==> src/rtl/noc_pkg.sv <==
// Shared definitions for the NoC packet injector: packet type codes,
// packet field positions and the handshake FSM state encoding.
package noc_pkg;

  localparam int PKT_W = 32;

  localparam logic [2:0] PKT_FILTER = 3'b000;
  localparam logic [2:0] PKT_IFMAP  = 3'b001;
  localparam logic [2:0] PKT_PSUM   = 3'b010;

  localparam int TYPE_MSB = 31;
  localparam int TYPE_LSB = 29;
  localparam int DST_MSB  = 28;
  localparam int DST_LSB  = 21;
  localparam int SRC_MSB  = 20;
  localparam int SRC_LSB  = 13;
  localparam int DATA_MSB = 12;
  localparam int DATA_LSB = 0;

  typedef enum logic [1:0] {
    IDLE,
    SETUP,
    REQ_HI,
    REQ_LO
  } inj_state_t;

endpackage

==> src/rtl/noc_pkt_injector_if.sv <==
// PE-side valid/ready port plus the 4-phase bundled-data channel toward
// the router. master = the injector, slave = the PE/router environment.
interface noc_pkt_injector_if;
  import noc_pkg::*;

  logic             in_valid;
  logic             in_ready;
  logic [2:0]       in_type;
  logic [7:0]       in_dst;
  logic [12:0]      in_data;
  logic             pkt_req;
  logic [PKT_W-1:0] pkt_data;
  logic             pkt_ack;

  modport master (
    input  in_valid, in_type, in_dst, in_data, pkt_ack,
    output in_ready, pkt_req, pkt_data
  );

  modport slave (
    output in_valid, in_type, in_dst, in_data, pkt_ack,
    input  in_ready, pkt_req, pkt_data
  );

endinterface

==> src/rtl/pkt_fifo.sv <==
// Synchronous first-word-fall-through FIFO; DEPTH must be a power of two.
// Writes when full and reads when empty are ignored.
module pkt_fifo #(
  parameter int WIDTH = 32,
  parameter int DEPTH = 4
) (
  input  logic                     clk,
  input  logic                     rst_n,
  input  logic                     wr_en,
  input  logic [WIDTH-1:0]         wr_data,
  output logic                     full,
  input  logic                     rd_en,
  output logic [WIDTH-1:0]         rd_data,
  output logic                     empty,
  output logic [$clog2(DEPTH):0]   count
);

  localparam int AW = $clog2(DEPTH);

  logic [WIDTH-1:0] mem_q [DEPTH];
  logic [AW-1:0]    wr_ptr_q, wr_ptr_d;
  logic [AW-1:0]    rd_ptr_q, rd_ptr_d;
  logic [AW:0]      count_q, count_d;
  logic             do_wr, do_rd;

  // Power-of-two depth: the count MSB alone marks full.
  assign full    = count_q[AW];
  assign empty   = (count_q == '0);
  assign count   = count_q;
  assign rd_data = mem_q[rd_ptr_q];
  assign do_wr   = wr_en & ~full;
  assign do_rd   = rd_en & ~empty;

  always_comb begin
    // NOTE: every output of a combinational block gets a default first so no latch is inferred.
    wr_ptr_d = wr_ptr_q;
    rd_ptr_d = rd_ptr_q;
    count_d  = count_q;
    if (do_wr) wr_ptr_d = wr_ptr_q + AW'(1);
    if (do_rd) rd_ptr_d = rd_ptr_q + AW'(1);
    unique case ({do_wr, do_rd})
      2'b10:   count_d = count_q + (AW+1)'(1);
      2'b01:   count_d = count_q - (AW+1)'(1);
      default: count_d = count_q;
    endcase
  end

  always_ff @(posedge clk or negedge rst_n) begin
    // NOTE: sequential state uses non-blocking assignments so all flops update together.
    if (!rst_n) begin
      wr_ptr_q <= '0;
      rd_ptr_q <= '0;
      count_q  <= '0;
    end else begin
      wr_ptr_q <= wr_ptr_d;
      rd_ptr_q <= rd_ptr_d;
      count_q  <= count_d;
    end
  end

  // NOTE: storage is not reset; the pointers and count alone define which entries are valid.
  always_ff @(posedge clk) begin
    if (do_wr) mem_q[wr_ptr_q] <= wr_data;
  end

endmodule

==> src/rtl/noc_pkt_injector.sv <==
// PE-side packet injector: stamps payloads with this node's address, queues
// them, and sends each one over the router's 4-phase local_in channel.
module noc_pkt_injector
  import noc_pkg::*;
#(
  parameter int         WIDTH_PKT   = 32,
  parameter logic [2:0] ADDRX       = 3'd0,
  parameter logic [4:0] ADDRY       = 5'd0,
  parameter int         DEPTH       = 4,
  parameter int         SYNC_STAGES = 2
) (
  input  logic                  clk,
  input  logic                  rst_n,
  noc_pkt_injector_if.master    io,
  output logic                  busy,
  output logic [15:0]           sent_cnt
);

  logic [WIDTH_PKT-1:0]       wr_pkt, head_pkt;
  logic                       fifo_full, fifo_empty, pop;
  logic [$clog2(DEPTH):0]     fifo_count;

  logic [SYNC_STAGES-1:0]     ack_sync_q, ack_sync_d;
  logic                       ack_s;

  inj_state_t                 state_q, state_d;
  logic                       pkt_req_q, pkt_req_d;
  logic [WIDTH_PKT-1:0]       pkt_data_q, pkt_data_d;
  logic [15:0]                sent_cnt_q, sent_cnt_d;

  // The packet is assembled as it enters the FIFO.
  always_comb begin
    wr_pkt                    = '0;
    wr_pkt[TYPE_MSB:TYPE_LSB] = io.in_type;
    wr_pkt[DST_MSB:DST_LSB]   = io.in_dst;
    wr_pkt[SRC_MSB:SRC_LSB]   = {ADDRY, ADDRX};
    wr_pkt[DATA_MSB:DATA_LSB] = io.in_data;
  end

  pkt_fifo #(
    .WIDTH (WIDTH_PKT),
    .DEPTH (DEPTH)
  ) u_fifo (
    .clk     (clk),
    .rst_n   (rst_n),
    .wr_en   (io.in_valid),
    .wr_data (wr_pkt),
    .full    (fifo_full),
    .rd_en   (pop),
    .rd_data (head_pkt),
    .empty   (fifo_empty),
    .count   (fifo_count)
  );

  assign io.in_ready = ~fifo_full;

  // pkt_ack comes from the router's clock domain; only ack_s is used below.
  assign ack_sync_d = {ack_sync_q[SYNC_STAGES-2:0], io.pkt_ack};
  assign ack_s      = ack_sync_q[SYNC_STAGES-1];

  always_ff @(posedge clk or negedge rst_n) begin
    if (!rst_n) ack_sync_q <= '0;
    else        ack_sync_q <= ack_sync_d;
  end

  // ack_s seen in IDLE or SETUP is a protocol error and is deliberately ignored.
  always_comb begin
    state_d    = state_q;
    pkt_req_d  = pkt_req_q;
    pkt_data_d = pkt_data_q;
    sent_cnt_d = sent_cnt_q;
    pop        = 1'b0;
    unique case (state_q)
      IDLE: begin
        if (!fifo_empty) begin
          pop        = 1'b1;
          pkt_data_d = head_pkt;
          state_d    = SETUP;
        end
      end
      SETUP: begin
        pkt_req_d = 1'b1;
        state_d   = REQ_HI;
      end
      REQ_HI: begin
        if (ack_s) begin
          pkt_req_d = 1'b0;
          state_d   = REQ_LO;
        end
      end
      REQ_LO: begin
        if (!ack_s) begin
          sent_cnt_d = sent_cnt_q + 16'd1;
          if (!fifo_empty) begin
            pop        = 1'b1;
            pkt_data_d = head_pkt;
            state_d    = SETUP;
          end else begin
            state_d = IDLE;
          end
        end
      end
      default: state_d = IDLE;
    endcase
  end

  always_ff @(posedge clk or negedge rst_n) begin
    if (!rst_n) begin
      state_q    <= IDLE;
      pkt_req_q  <= 1'b0;
      pkt_data_q <= '0;
      sent_cnt_q <= '0;
    end else begin
      state_q    <= state_d;
      pkt_req_q  <= pkt_req_d;
      pkt_data_q <= pkt_data_d;
      sent_cnt_q <= sent_cnt_d;
    end
  end

  assign io.pkt_req  = pkt_req_q;
  assign io.pkt_data = pkt_data_q;
  assign sent_cnt    = sent_cnt_q;
  assign busy        = (fifo_count != '0) | (state_q != IDLE);

endmodule

==> src/flat_wrapper.sv <==
// flat-port wrapper written by rule: the top's interface ports become plain ports
module noc_pkt_injector_flat import noc_pkg::*;
#(
  parameter int         WIDTH_PKT   = 32,
  parameter logic [2:0] ADDRX       = 3'd0,
  parameter logic [4:0] ADDRY       = 5'd0,
  parameter int         DEPTH       = 4,
  parameter int         SYNC_STAGES = 2
)
  (clk, rst_n, busy, sent_cnt, io_in_valid, io_in_type, io_in_dst, io_in_data, io_pkt_ack, io_in_ready, io_pkt_req, io_pkt_data);
  noc_pkt_injector_if io_i ();
  input  logic clk;
  input  logic rst_n;
  output logic busy;
  output logic [15:0] sent_cnt;
  input wire logic [$bits(io_i.in_valid)-1:0] io_in_valid;
  input wire logic [$bits(io_i.in_type)-1:0] io_in_type;
  input wire logic [$bits(io_i.in_dst)-1:0] io_in_dst;
  input wire logic [$bits(io_i.in_data)-1:0] io_in_data;
  input wire logic [$bits(io_i.pkt_ack)-1:0] io_pkt_ack;
  output wire logic [$bits(io_i.in_ready)-1:0] io_in_ready;
  output wire logic [$bits(io_i.pkt_req)-1:0] io_pkt_req;
  output wire logic [$bits(io_i.pkt_data)-1:0] io_pkt_data;
  assign io_i.in_valid = io_in_valid;
  assign io_i.in_type = io_in_type;
  assign io_i.in_dst = io_in_dst;
  assign io_i.in_data = io_in_data;
  assign io_i.pkt_ack = io_pkt_ack;
  assign io_in_ready = io_i.in_ready;
  assign io_pkt_req = io_i.pkt_req;
  assign io_pkt_data = io_i.pkt_data;
  noc_pkt_injector #(.WIDTH_PKT(WIDTH_PKT), .ADDRX(ADDRX), .ADDRY(ADDRY), .DEPTH(DEPTH), .SYNC_STAGES(SYNC_STAGES)) u_core (.clk(clk), .rst_n(rst_n), .io(io_i), .busy(busy), .sent_cnt(sent_cnt));
endmodule
==> config.mk <==
export PLATFORM = asap7
export DESIGN_NAME = noc_pkt_injector_flat
export DESIGN_NICKNAME = d
export VERILOG_FILES = /design/src/rtl/noc_pkg.sv /design/src/rtl/noc_pkt_injector_if.sv /design/src/rtl/pkt_fifo.sv /design/src/rtl/noc_pkt_injector.sv /design/src/flat_wrapper.sv
export SDC_FILE = /design/constraint.sdc
export NUM_CORES = 1
export LEC_CHECK = 0
export BUFFER_PORTS_ARGS = -buffer_cell BUFx2_ASAP7_75t_R
export CORE_UTILIZATION = 59
export CORNER = WC
export DETAILED_ROUTE_END_ITERATION = 10
export PLACE_DENSITY_LB_ADDON = 0.1
export RECOVER_POWER = 50
export SETUP_SLACK_MARGIN = 20.0
export SLEW_MARGIN = 20
export SYNTH_ARGS = -nofsm -noshare
export SYNTH_HDL_FRONTEND = slang
export SYNTH_SLANG_ARGS = --single-unit
==> constraint.sdc <==
# times in ps, capacitances in fF
create_clock -name clk -period 570 [get_ports clk]
set_input_delay 85.5 -clock clk [delete_from_list [all_inputs] [get_ports clk]]
set_output_delay 85.5 -clock clk [all_outputs]
set_load 5 [all_outputs]
# After elaboration in Yosys (flattened, before gate mapping)

Memories as Yosys holds them, arrays and structs flattened.
Cells that the tools add are included.

Register bits: 60
Bits in latches: 0
RAM bits: 96
Bits in read-only memories: 0
Bits of input ports: 28
Output and inout bits: 51
Word-level logic and storage cells: 55
Memories kept: 1

Memory list:

| memory              | words | bits a word | rd ports | clocked after Yosys merged registers in | write ports | line           | text |
|---|---|---|---|---|---|---|---|
| u_core.u_fifo.mem_q | 4     | 24          | 1        | 0                                       | 1           | pkt_fifo.sv:20 | `logic [WIDTH-1:0] mem_q [DEPTH];` |

$add $sub $neg: 5
Multipliers: 0
Divide/modulo/power cells: 0
Magnitude comparators: 0
Eq/ne operators: 8
Shifts and indexed selects: 0
Mux-type cells: 16
Bitwise logic cells: 6
Reductions and logical operators: 11

Operators by type and width:

| operator              | number |
|---|---|
| $mux 32               | 2 |
| $pmux 32 s2           | 1 |
| $add 16x1->16 const B | 1 |
| $pmux 2 s4            | 1 |
| $reduce_bool 2->1     | 4 |
| $eq 2x2->1 const B    | 3 |
| $mux 1                | 6 |
| $mux 2                | 3 |
| $pmux 3 s2            | 1 |
| $reduce_and 2->1      | 3 |
| $add 2x1->2 const B   | 2 |
| $eq 2x1->1 const B    | 2 |
| $ne 2x2->1 const B    | 2 |
| $pmux 1 s2            | 2 |
| $add 3x1->3 const B   | 1 |
| $logic_not 3->1       | 1 |
| $not 1->1             | 3 |
| $reduce_and 3->1      | 1 |
| $reduce_bool 3->1     | 1 |
| $sub 3x1->3 const B   | 1 |
| $and 1x1->1           | 2 |
| $logic_not 2->1       | 1 |
| $ne 2x1->1 const B    | 1 |
| $or 1x1->1            | 1 |

# Longest topological paths before layout

Gate-level depths: netlist of run 1.

Depth after elaboration: 7
Mapped depth: 8
Gate-level depth less buffers: 5

# Cells and area by module

From an unflattened synthesis of run 1, not the netlist that was laid out.

Cells, all modules: 932
Area total of the unflattened synthesis: 124.397 um^2

Modules (own cells, without submodules):

| module           | instances | cells an instance | area each (um^2) | sequential area each (um^2) |
|---|---|---|---|---|
| pkt_fifo         | 1         | 706               | 90.250           | 39.978 |
| noc_pkt_injector | 1         | 226               | 34.146           | 20.091 |

# Least setup slack after synthesis of run 1

OpenSTA, ideal clock, no wires.

Path type: register to register
Start: register u_core.sent_cnt_q[0], in the netlist u_core.sent_cnt[0]
End: register u_core.sent_cnt_q[15], in the netlist u_core.sent_cnt[15]
Setup time: 39.8 ps
Arrival time: 452.5 ps
Data required time: 530.2 ps
Slack: 77.7 ps
Stages on the path, launching flop included: 6
Path buffers: 0
Period minus slack after synthesis: 492.3 ps
Cells stage by stage: DFFASRHQNx1 -> OR5x1 -> OR4x2 -> OR4x2 -> OR5x1 -> XNOR2x1

Longest elaborated chain between the ends: 1

RTL lines:

| item                     | line                    | text |
|---|---|---|
| start: declaration       | noc_pkt_injector.sv:29  | `logic [15:0] sent_cnt_q, sent_cnt_d;` |
| start signal: assignment | noc_pkt_injector.sv:117 | `sent_cnt_q <= sent_cnt_d;` |
| $add 16x1->16            | noc_pkt_injector.sv:93  | `sent_cnt_d = sent_cnt_q + 16'd1;` |

Every way passes these cells.
A chain may end at the register's enable or synchronous reset.

# Worst setup path in the final report of run 1

Ends and elaborated chain as after synthesis.

==> results of run 1 <==
## worst max-delay path: stages (launching register included)
cell and delay [ps]:
DFFASRHQNx1 110, OR5x1 84, OR4x2 85, OR4x2 93, OR5x1 87, XNOR2x1 21
## metrics by stage
| stage | instance area (um^2) | hold slack [ps] | worst slack, ps | cells | util, % |
|---|---|---|---|---|---|
| 2_1_floorplan | 96.94 | 57.25 | 77.73 | 735 | - |
| 3_3_place_gp | 102.4 | 68.13 | 68.00 | 863 | 65.54 |
| 3_5_place_dp | 102.4 | 69.31 | 60.29 | 863 | 65.54 |
| 4_1_cts | 108.7 | 0.1083 | 54.02 | 911 | 69.56 |
| 5_1_grt | 109.6 | 0.8688 | 41.73 | 924 | 70.14 |
| 6_report | 109.6 | 7.048 | 52.86 | 924 | 70.14 |
## Yosys cell counts, types with 2 or more instances
library cell	count
INVx1	72
XNOR2x1	2
BUFx2	51
OA211x2	24
OAI21x1	3
OA21x2	5
OR3x1	7
NAND2x1	40
DFFASRHQNx1	52
OR5x1	2
DFFHQNx1	96
AND4x1	16
AOI21x1	25
XNOR2x2	17
AO221x1	12
OR4x2	3
AO21x1	108
OR2x2	4
NOR2x1	102
AND2x2	27
## layout make-up
type | instances | area (um^2)
clock buffers | 26 | 4.607
clock inverters | 6 | 0.4957
fillers | 773 | 46.66
inverters | 72 | 3.178
multi-input cells | 404 | 39.75
flip-flops and latches | 148 | 47.71
well taps | 92 | 2.683
tie cells | 60 | 2.624
repair buffers | 116 | 8.573
## worst max-delay path by stage
| stage | to | from | slack (ps) |
|---|---|---|---|
| after floorplan | u_core.sent_cnt[15]$_DFFE_PN0P_ | u_core.sent_cnt[0]$_DFFE_PN0P_ | 78 |
| after global placement | u_core.sent_cnt[15]$_DFFE_PN0P_ | u_core.sent_cnt[0]$_DFFE_PN0P_ | 68 |
| after detailed placement | u_core.sent_cnt[15]$_DFFE_PN0P_ | u_core.sent_cnt[0]$_DFFE_PN0P_ | 60 |
| after CTS | u_core.sent_cnt[15]$_DFFE_PN0P_ | u_core.sent_cnt[0]$_DFFE_PN0P_ | 54 |
| after global routing | u_core.sent_cnt[15]$_DFFE_PN0P_ | u_core.sent_cnt[2]$_DFFE_PN0P_ | 42 |
| final | u_core.sent_cnt[15]$_DFFE_PN0P_ | u_core.sent_cnt[0]$_DFFE_PN0P_ | 53 |
## cell families after synthesis
group                     share of synthesized area, %
xor gates and xnor gates                         3.429
other                                          0.09266
and+or+nand+nor                                  19.69
AOI/OAI and AO/OA                                18.98
buffers and inverters                            7.274
DFF                                              50.53
## state kept, by name, indices dropped and copies added (netlist names)
register,flops
u_core.u_fifo.mem_q,96
u_core.io.pkt_req,1
u_core.u_fifo.rd_ptr_q,2
u_core.u_fifo.wr_ptr_q,2
u_core.io.pkt_data,24
u_core.ack_sync_q,2
u_core.state_q,2
u_core.u_fifo.count,3
u_core.sent_cnt,16
## layer usage
layer  wire (um)  vias to the layer above  part of all wire [%]  track usage, %
M1             -                     2420                     -               -
M2           625                     3303                    39           21.36
M3           798                      283                    49           19.40
M4           156                       44                   9.6           3.220
M5            42                        0                   2.6           2.696
M6             0                        0                     0               0
M7             0                        -                     0               0
## power groups by stage
| stage | combinational, mW | sequential (mW) | clock [mW] |
|---|---|---|---|
| 6_report | 0.498 | 0.520 | 0.220 |
| 5_1_grt | 0.527 | 0.528 | 0.230 |
| 4_1_cts | 0.500 | 0.521 | 0.222 |
| 3_5_place_dp | 0.496 | 0.528 | 0 |
| 3_3_place_gp | 0.490 | 0.525 | 0 |
| 2_1_floorplan | 0.431 | 0.520 | 0 |
## timing repair
item	4_1_cts	5_1_grt
hold buffers	16	11
setup buffers	0	0
endpoints found under the hold margin	41	43
==> impl_metrics.py, run 1 <==
metrics = {
    "clocking": {
        "cts_tree": "done",
        "root_buffer": "BUFx4",
        "cts_resized": 0,
        "clk_latency_ps": 125,
        "clockBufferDepth": 2,
        "htree_levels": 4,
        "cts_inserted_buffers": 17,
        "cts_sinks": 148,
        "path_clk_slew_ps": 22,
    },
    "drt": {
        "viasPerCell": 6.548,
        "avgRoutedWirePerCell_um": 1.755,
        "drt_iter0_drc": 157,
        "drt-pass1-iter-count": 4,
        "routed_wl_mm": 1.622,
        "postRouteAntennaNets": 0,
        "vias": 6050,
        "drc": 0,
    },
    "sta": {
        "setup_violations": 0,
        "maxSlewHeadroom_pct": 31.22,
        "rsz0062_at_grt": "no",
        "tightest_slew_ps": 220.1,
        "max_freq_ghz": 1.934,
        "finClkSkew_ps": 11.95,
        "fin_crit_ps": 517.1,
        "fin_tns_setup_ps": 0,
        "maxSlewViolCount": 0,
        "fin_crit_sh_pct": 90.73,
        "timing.final.hold_violations": 0,
    },
    "setup_path": {
        "critPathMaxFanout": 7,
        "reg2reg_depth": 5,
        "critPathLaunchType": "register",
        "worstSetupPathType": "reg -> reg",
        "crit-reg2reg-launch": "u_core.sent_cnt[0]$_DFFE_PN0P_",
        "critPathCaptureType": "register",
        "cp.arrival_ps": 602,
        "timing.rr.end": "u_core.sent_cnt[15]$_DFFE_PN0P_",
        "worstPathRequired_ps": 655,
        "ff2ff_setup_slack_ps": 53,
    },
    "placement": {
        "place_hpwl_mm": 1.069,
        "io_buffers": 70,
        "gp_congestion": 0.5713,
    },
    "floorplan": {
        "die_x_um": 14.65,
        "start_util_pct": 60.41,
        "rows": 46,
        "core_area_um2": 156.3,
        "fp.dieH_um": 14.65,
        "dieArea_um2": 214.6,
        "ios": 79,
    },
    "power_and_ir_drop": {
        "power.share.clock_pct": 17.8,
        "cellPowerDensity_mw_per_mm2": 11300,
        "total_power_mw": 1.239,
        "seqPwrFrac_pct": 42.0,
        "internal_power_mw": 0.8186,
        "combPwrFrac_pct": 40.2,
        "irDropWorstVdd_mv": 3.115,
        "p_sw_share_pct": 33.84,
        "power.leakage_nw": 1110,
        "p_switching_mw": 0.4194,
    },
    "hold_path": {
        "min_from": "io_in_dst[7]",
        "hold-path-endpoint": "u_core.u_fifo.mem_q[0][20]$_DFFE_PP_",
        "hold_path_class": "in -> reg",
        "hold_depth": 2,
    },
    "run_status": {
        "status": "completed",
    },
    "layout": {
        "syn_to_final_growth_pct": 16.11,
        "final_common_cell": "BUFx2",
        "diodes": 0,
        "nets": 847,
        "layout-drive-gt1-share_pct": 27.76,
        "final_cell_mix": "117 x BUFx2, 108 x AO21x1, 102 x NOR2x1",
    },
    "synth": {
        "netlist_instances": 677,
        "synth_warnings": 1,
        "synth_ff_type": "DFFHQNx1",
        "synth_cell_types": 29,
        "netlist_area_um2": 94.41,
        "synth_top_area_share_pct": 29.65,
        "synthTopCellsByArea": "DFFHQNx1 30%, DFFASRHQNx1 21%, AO21x1 10%, NOR2x1 9.5%, BUFx2 3.9%",
        "synthArstFlopShare_pct": 35.14,
        "syn_area_per_cell_um2": 0.1394,
        "ys_seq_area_share_pct": 50.53,
        "ys_ff_latch": 148,
        "yosys.area.top_type": "DFFHQNx1",
    },
    "global_routing": {
        "track_usage_pct": 9.542,
        "grt_pass1_wl_mm": 2.636,
        "grt_start_max_net_pins": 53,
        "grt-ovfl-total": 0,
        "grt_pass1_vias": 5693,
    },
    "flow_run": {
        "max_cap_viol_count": 0,
    },
}
Power figures use the tool's default switching activity.
==> run 2, diff against run 1 <==
Settings changed: CORE_UTILIZATION 59 to 53, PLACE_DENSITY set to 0.86, PLACE_DENSITY_LB_ADDON 0.1 to unset.
Clock period 570 ps to 460 ps, I/O delays scaled along.
==> run 2 against run 1 <==
Register-to-register slack lost 65 ps. Clock power grew 27%. Worst hold slack gained 1.6 ps. The flow now finishes with violations (setup timing). Via count grew 3.2%. Flip-flop and latch count is the same. Sequential share of layout area shrank 1.5 points. Global-route usage shrank 0.56 points. Die area grew 9.7%. Combinational power grew 35%. Wire length grew 5.8%. Worst setup slack lost 65 ps. Clock skew shrank 4.0 ps.
==> impl_metrics.py, run 2 (same netlist as run 1, synthesis figures left out) <==
metrics = {
    "setup_path": {
        "worstPathRequired_ps": 549,
        "worstSetupPathType": "reg -> reg",
        "critPathLaunchType": "register",
        "cp.arrival_ps": 561,
        "critPathMaxFanout": 6,
        "cp_cell_sequence": "OR5x1, OR4x2, OR4x2, OR5x1, XNOR2x1",
        "critPathMaxStageDelay_ps": 94,
        "crit_path_top_delay_cell": "DFFASRHQNx1",
        "critPathCaptureType": "register",
    },
    "drt": {
        "drt-pass1-iter-count": 4,
        "routed_wl_mm": 1.716,
        "drc": 0,
        "vias": 6243,
        "postRouteAntennaNets": 0,
        "viasPerCell": 6.490,
        "avgRoutedWirePerCell_um": 1.784,
        "drt_iter0_drc": 120,
    },
    "global_routing": {
        "track_usage_pct": 8.980,
        "grt_pass1_vias": 5898,
        "grt_pass1_wl_mm": 2.696,
        "grt-ovfl-total": 0,
        "grt_start_max_net_pins": 53,
    },
    "layout": {
        "num-fill-cells": 849,
        "largest_reg_flops": 96,
        "nets": 879,
        "syn_to_final_growth_pct": 20.15,
        "top_register": "u_core.u_fifo.mem_q",
        "final_cell_mix": "135 x BUFx2, 108 x AO21x1, 100 x NOR2x1",
        "layout-drive-gt1-share_pct": 30.79,
        "post-route-util_pct": 64.54,
        "stdcell_area_um2": 113.4,
        "final_common_cell": "BUFx2",
        "diodes": 0,
        "stdcell_count": 962,
    },
    "sta": {
        "setup_violations": 6,
        "max_freq_ghz": 2.117,
        "fin_crit_ps": 472.3,
        "hold_slack_ps": 8.696,
        "timing.final.hold_violations": 0,
        "fin_crit_sh_pct": 102.7,
        "tightest_slew_ps": 261.0,
        "rsz0062_at_grt": "yes",
        "finClkSkew_ps": 7.991,
        "fin_ws_ps": -12.26,
        "maxSlewViolCount": 0,
        "maxSlewHeadroom_pct": 18.43,
    },
    "floorplan": {
        "core_area_um2": 175.7,
        "dieArea_um2": 235.5,
        "start_util_pct": 53.72,
        "ios": 79,
        "die_x_um": 15.35,
        "rows": 49,
        "fp.dieH_um": 15.35,
    },
    "power_and_ir_drop": {
        "irDropWorstVdd_mv": 4.070,
        "cellPowerDensity_mw_per_mm2": 14040,
        "power.leakage_nw": 1168,
    },
    "clocking": {
        "cts_sinks": 148,
        "clockBufferDepth": 2,
        "cts_inserted_buffers": 17,
        "clk_latency_ps": 124,
        "cts_tree": "done",
        "path_clk_slew_ps": 24,
        "htree_levels": 4,
        "root_buffer": "BUFx4",
    },
    "run_status": {
        "violations": "setup timing",
        "status": "finished, violations left",
    },
    "placement": {
        "place_hpwl_mm": 1.090,
        "dp.cells": 881,
        "gp_congestion": 0.5492,
        "io_buffers": 70,
        "placed_cell_area_um2": 103.8,
    },
    "flow_run": {
        "max_cap_viol_count": 0,
    },
    "hold_path": {
        "hold_path_class": "in -> reg",
    },
}
[run 2: cell types whose count changed in the layout (fill, tap and decap cells not counted), sizes merged]
cell     previous run  this run
BUF               142       167
OR2                 5         6
NOR2              102       105
INV                78        80
CKINVDC             0         1
[run 2: where the power goes]
group / switching (mW) / internal, mW
clock network: 0.117 / 0.162
registers: 0.0980 / 0.543
logic: 0.332 / 0.340
total: 0.547 / 1.04
[run 2: metal layers]
layer  global-route usage, %  vias up  wire length, um
M4                     3.254       52              190
M6                         0        0                0
M2                     20.23     3360              637
M1                         -     2489                -
M7                         0        -                0
M5                     2.214        0               38
M3                     18.23      342              849
[run 2: layout make-up]
cell class,count,area [um^2],area share [%]
flip-flops and latches,148,47.71,42.06
multi-input cells,408,40.59,35.78
repair buffers,144,11.07,9.756
clock buffers,23,4.389,3.869
inverters,72,3.178,2.802
well taps,98,2.858,2.519
tie cells,60,2.624,2.314
clock inverters,9,1.021,0.8997
[run 2: final timing paths]
check | start | endpoint | slack [ps] | depth (start not counted)
setup / recovery | u_core.sent_cnt[1]$_DFFE_PN0P_ | u_core.sent_cnt[15]$_DFFE_PN0P_ | -12 | 5
hold / removal | io_in_data[3] | u_core.u_fifo.mem_q[1][3]$_DFFE_PP_ | 9 | 3
setup reg to reg | u_core.sent_cnt[1]$_DFFE_PN0P_ | u_core.sent_cnt[15]$_DFFE_PN0P_ | -12 | 5
hold reg to reg | u_core.ack_sync_q[0]$_DFF_PN0_ | u_core.ack_sync_q[1]$_DFF_PN0_ | 72 | 1
max in group asynchronous | rst_n | u_core.io.pkt_data[5]$_DFFE_PN0P_ | 181 | 6
min in group asynchronous | rst_n | u_core.sent_cnt[9]$_DFFE_PN0P_ | 17 | 4
[run 2: metrics by stage]
stage | TNS [ps] | total power [mW] | setup slack [ps]
floorplan | -87.67 | 1.185 | -24.68
global placement | -1.243 | 1.274 | -1.243
detailed placement | -5.259 | 1.285 | -5.259
CTS | -31.67 | 1.573 | -11.03
global route | -109.4 | 1.647 | -18.83
finish | -40.64 | 1.592 | -12.26
[run 2: worst max-delay path, delay by kind of cell, from the launching register on]
kind	cells	cell delay, ps
xor+xnor	1	21
flops	1	94
simple gates	4	322
[run 2: timing repair]
action	CTS	global route
hold buffers	28	2
hold endpoints to repair	148	12
setup buffers	2	11
gates resized for setup	4	7
endpoints found under the setup margin	34	18
pin swaps	2	8
cloned	2	2
==> run 3, diff against run 2 <==
Settings changed: SETUP_SLACK_MARGIN 20.0 to 30.0.
==> run 3 against run 2 <==
Via count up 0.93%. Power is 0.95% higher. Wire length is 1.6% lower. The run still ends with setup timing unresolved. Non-clock buffer count is 3 lower. Largest power group unchanged. Final area increased by 0.15%. Largest cell class unchanged.
==> impl_metrics.py, run 3 (same netlist as run 1, synthesis figures left out) <==
metrics = {
    "run_status": {
        "status": "finished, violations left",
        "violations": "setup timing",
    },
    "setup_path": {
        "worstSetupPathType": "reg -> reg",
        "crit_family": "simple AND/OR/NAND/NOR gates",
        "cp.arrival_ps": 562,
        "worstPathRequired_ps": 550,
        "critPathLaunchType": "register",
        "cp_cell_sequence": "OR5x1, OR4x2, OR4x2, OR5x1, XNOR2x1",
        "critPathMaxStageDelay_ps": 92,
        "critPathMaxFanout": 6,
        "crit_path_top_delay_cell": "DFFASRHQNx1",
        "crit_buf_inv": 0,
        "critPathCaptureType": "register",
    },
    "drt": {
        "maxUsedRoutingLayer": "M5",
        "avgRoutedWirePerCell_um": 1.761,
        "m4_wirelength_um": 193,
        "viasPerCell": 6.570,
        "drt_iter0_drc": 153,
        "routed_wl_mm": 1.689,
        "vias": 6301,
        "drc": 0,
        "dr_wl_m3_um": 819,
        "postRouteAntennaNets": 0,
        "drt-m2-wl_um": 625,
        "drt-pass1-iter-count": 4,
    },
    "power_and_ir_drop": {
        "irDropWorstVdd_mv": 4.589,
        "cellPowerDensity_mw_per_mm2": 14150,
        "power.leakage_nw": 1176,
    },
    "sta": {
        "fin_ws_ps": -11.58,
        "tightest_slew_ps": 234.3,
        "timing.final.hold_violations": 0,
        "max_freq_ghz": 2.121,
        "fin_crit_sh_pct": 102.5,
        "setup_violations": 6,
        "maxSlewViolCount": 0,
        "maxSlewHeadroom_pct": 26.79,
        "fin_crit_ps": 471.6,
        "rsz0062_at_grt": "yes",
        "finClkSkew_ps": 7.572,
    },
    "global_routing": {
        "grt_pass1_wl_mm": 2.648,
        "grt_pass1_vias": 5681,
        "grt_start_max_net_pins": 53,
        "track_usage_pct": 8.901,
        "grt-ovfl-total": 0,
    },
    "clocking": {
        "clk_latency_ps": 125,
        "htree_levels": 4,
        "root_buffer": "BUFx4",
        "cts_tree": "done",
        "cts_inserted_buffers": 17,
        "path_clk_slew_ps": 24,
        "cts_sinks": 148,
        "clockBufferDepth": 2,
    },
    "layout": {
        "final_cell_mix": "135 x BUFx2, 108 x AO21x1, 100 x NOR2x1",
        "stdcell_count": 959,
        "stdcell_area_um2": 113.6,
        "top_register": "u_core.u_fifo.mem_q",
        "final_common_cell": "BUFx2",
        "layout-drive-gt1-share_pct": 30.55,
        "nets": 876,
        "diodes": 0,
        "syn_to_final_growth_pct": 20.34,
        "largest_reg_flops": 96,
    },
    "floorplan": {
        "core_area_um2": 175.7,
        "fp.dieH_um": 15.35,
        "start_util_pct": 53.72,
        "rows": 49,
        "dieArea_um2": 235.5,
        "die_x_um": 15.35,
        "ios": 79,
    },
    "flow_run": {
        "max_cap_viol_count": 0,
    },
    "placement": {
        "gp_congestion": 0.5546,
        "io_buffers": 70,
        "place_hpwl_mm": 1.039,
        "dp.cells": 879,
        "placed_cell_area_um2": 103.5,
    },
    "hold_path": {
        "hold_path_class": "in -> reg",
    },
}
==> run 3: cell count changes in the layout (fill, tap and decap cells not counted), sizes merged <==
cell / change
INV: -2
NOR2: +1
BUF: -1
OR2: -1
==> run 3: metal layers <==
| layer | global-route usage, % | vias to the layer above |
|---|---|---|
| M1 | - | 2483 |
| M2 | 20.26 | 3402 |
| M7 | 0 | - |
| M6 | 0 | 0 |
| M5 | 2.799 | 0 |
| M3 | 17.51 | 353 |
| M4 | 3.135 | 63 |
==> run 3: worst reg2reg max path: stages, from the launching register on <==
cell and delay, ps:
DFFASRHQNx1 92, OR5x1 82, OR4x2 73, OR4x2 87
OR5x1 84, XNOR2x1 21
==> run 3: through the flow <==
stage               util [%]  setup TNS, ps  hold WS, ps  power (mW)  worst slack (ps)
CTS                    63.66         -35.34        5.353       1.588            -10.61
global placement       58.88         -1.131        72.49       1.267            -1.131
finish                 64.64         -29.91        8.424       1.607            -11.58
global route           64.64         -58.68        1.981       1.661            -17.53
floorplan                  -         -87.67        40.75       1.190            -24.68
detailed placement     58.88         -9.151        73.32       1.277            -7.164
==> run 3: layout make-up <==
| type | instances | area (um^2) |
|---|---|---|
| clock buffer | 25 | 5.030 |
| inverter | 72 | 3.178 |
| clock inverter | 7 | 0.8748 |
| multi-input combinational | 408 | 40.59 |
| timing repair buffer | 141 | 10.75 |
| fill | 865 | 62.14 |
| tie | 60 | 2.624 |
| sequential | 148 | 47.71 |
| tap | 98 | 2.858 |
==> run 3: timing repair <==
item                                    CTS  global route
cloned                                    2             2
pin swaps                                 2            16
setup buffers                             0            12
resized for setup                         7            12
hold buffers                             28             2
endpoints found under the setup margin   32            33
endpoints found under the hold margin   148            16
==> run 3: final timing paths <==
check / start / to / slack, ps / cells after the start
min: io_in_data[4] / u_core.u_fifo.mem_q[0][4]$_DFFE_PP_ / 8 / 3
min reg2reg: u_core.ack_sync_q[0]$_DFF_PN0_ / u_core.ack_sync_q[1]$_DFF_PN0_ / 72 / 1
min in group asynchronous: rst_n / u_core.io.pkt_data[4]$_DFFE_PN0P_ / 25 / 4
max in group asynchronous: rst_n / u_core.io.pkt_data[21]$_DFFE_PN0P_ / 181 / 6
max: u_core.sent_cnt[0]$_DFFE_PN0P_ / u_core.sent_cnt[15]$_DFFE_PN0P_ / -12 / 5
max reg2reg: u_core.sent_cnt[0]$_DFFE_PN0P_ / u_core.sent_cnt[15]$_DFFE_PN0P_ / -12 / 5
==> run 3: report_power, final <==
group	switching (mW)	total, mW	internal [mW]
sequential	0.0965	0.640	0.543
combinational	0.330	0.666	0.335
clock	0.118	0.302	0.184
total	0.544	1.61	1.06
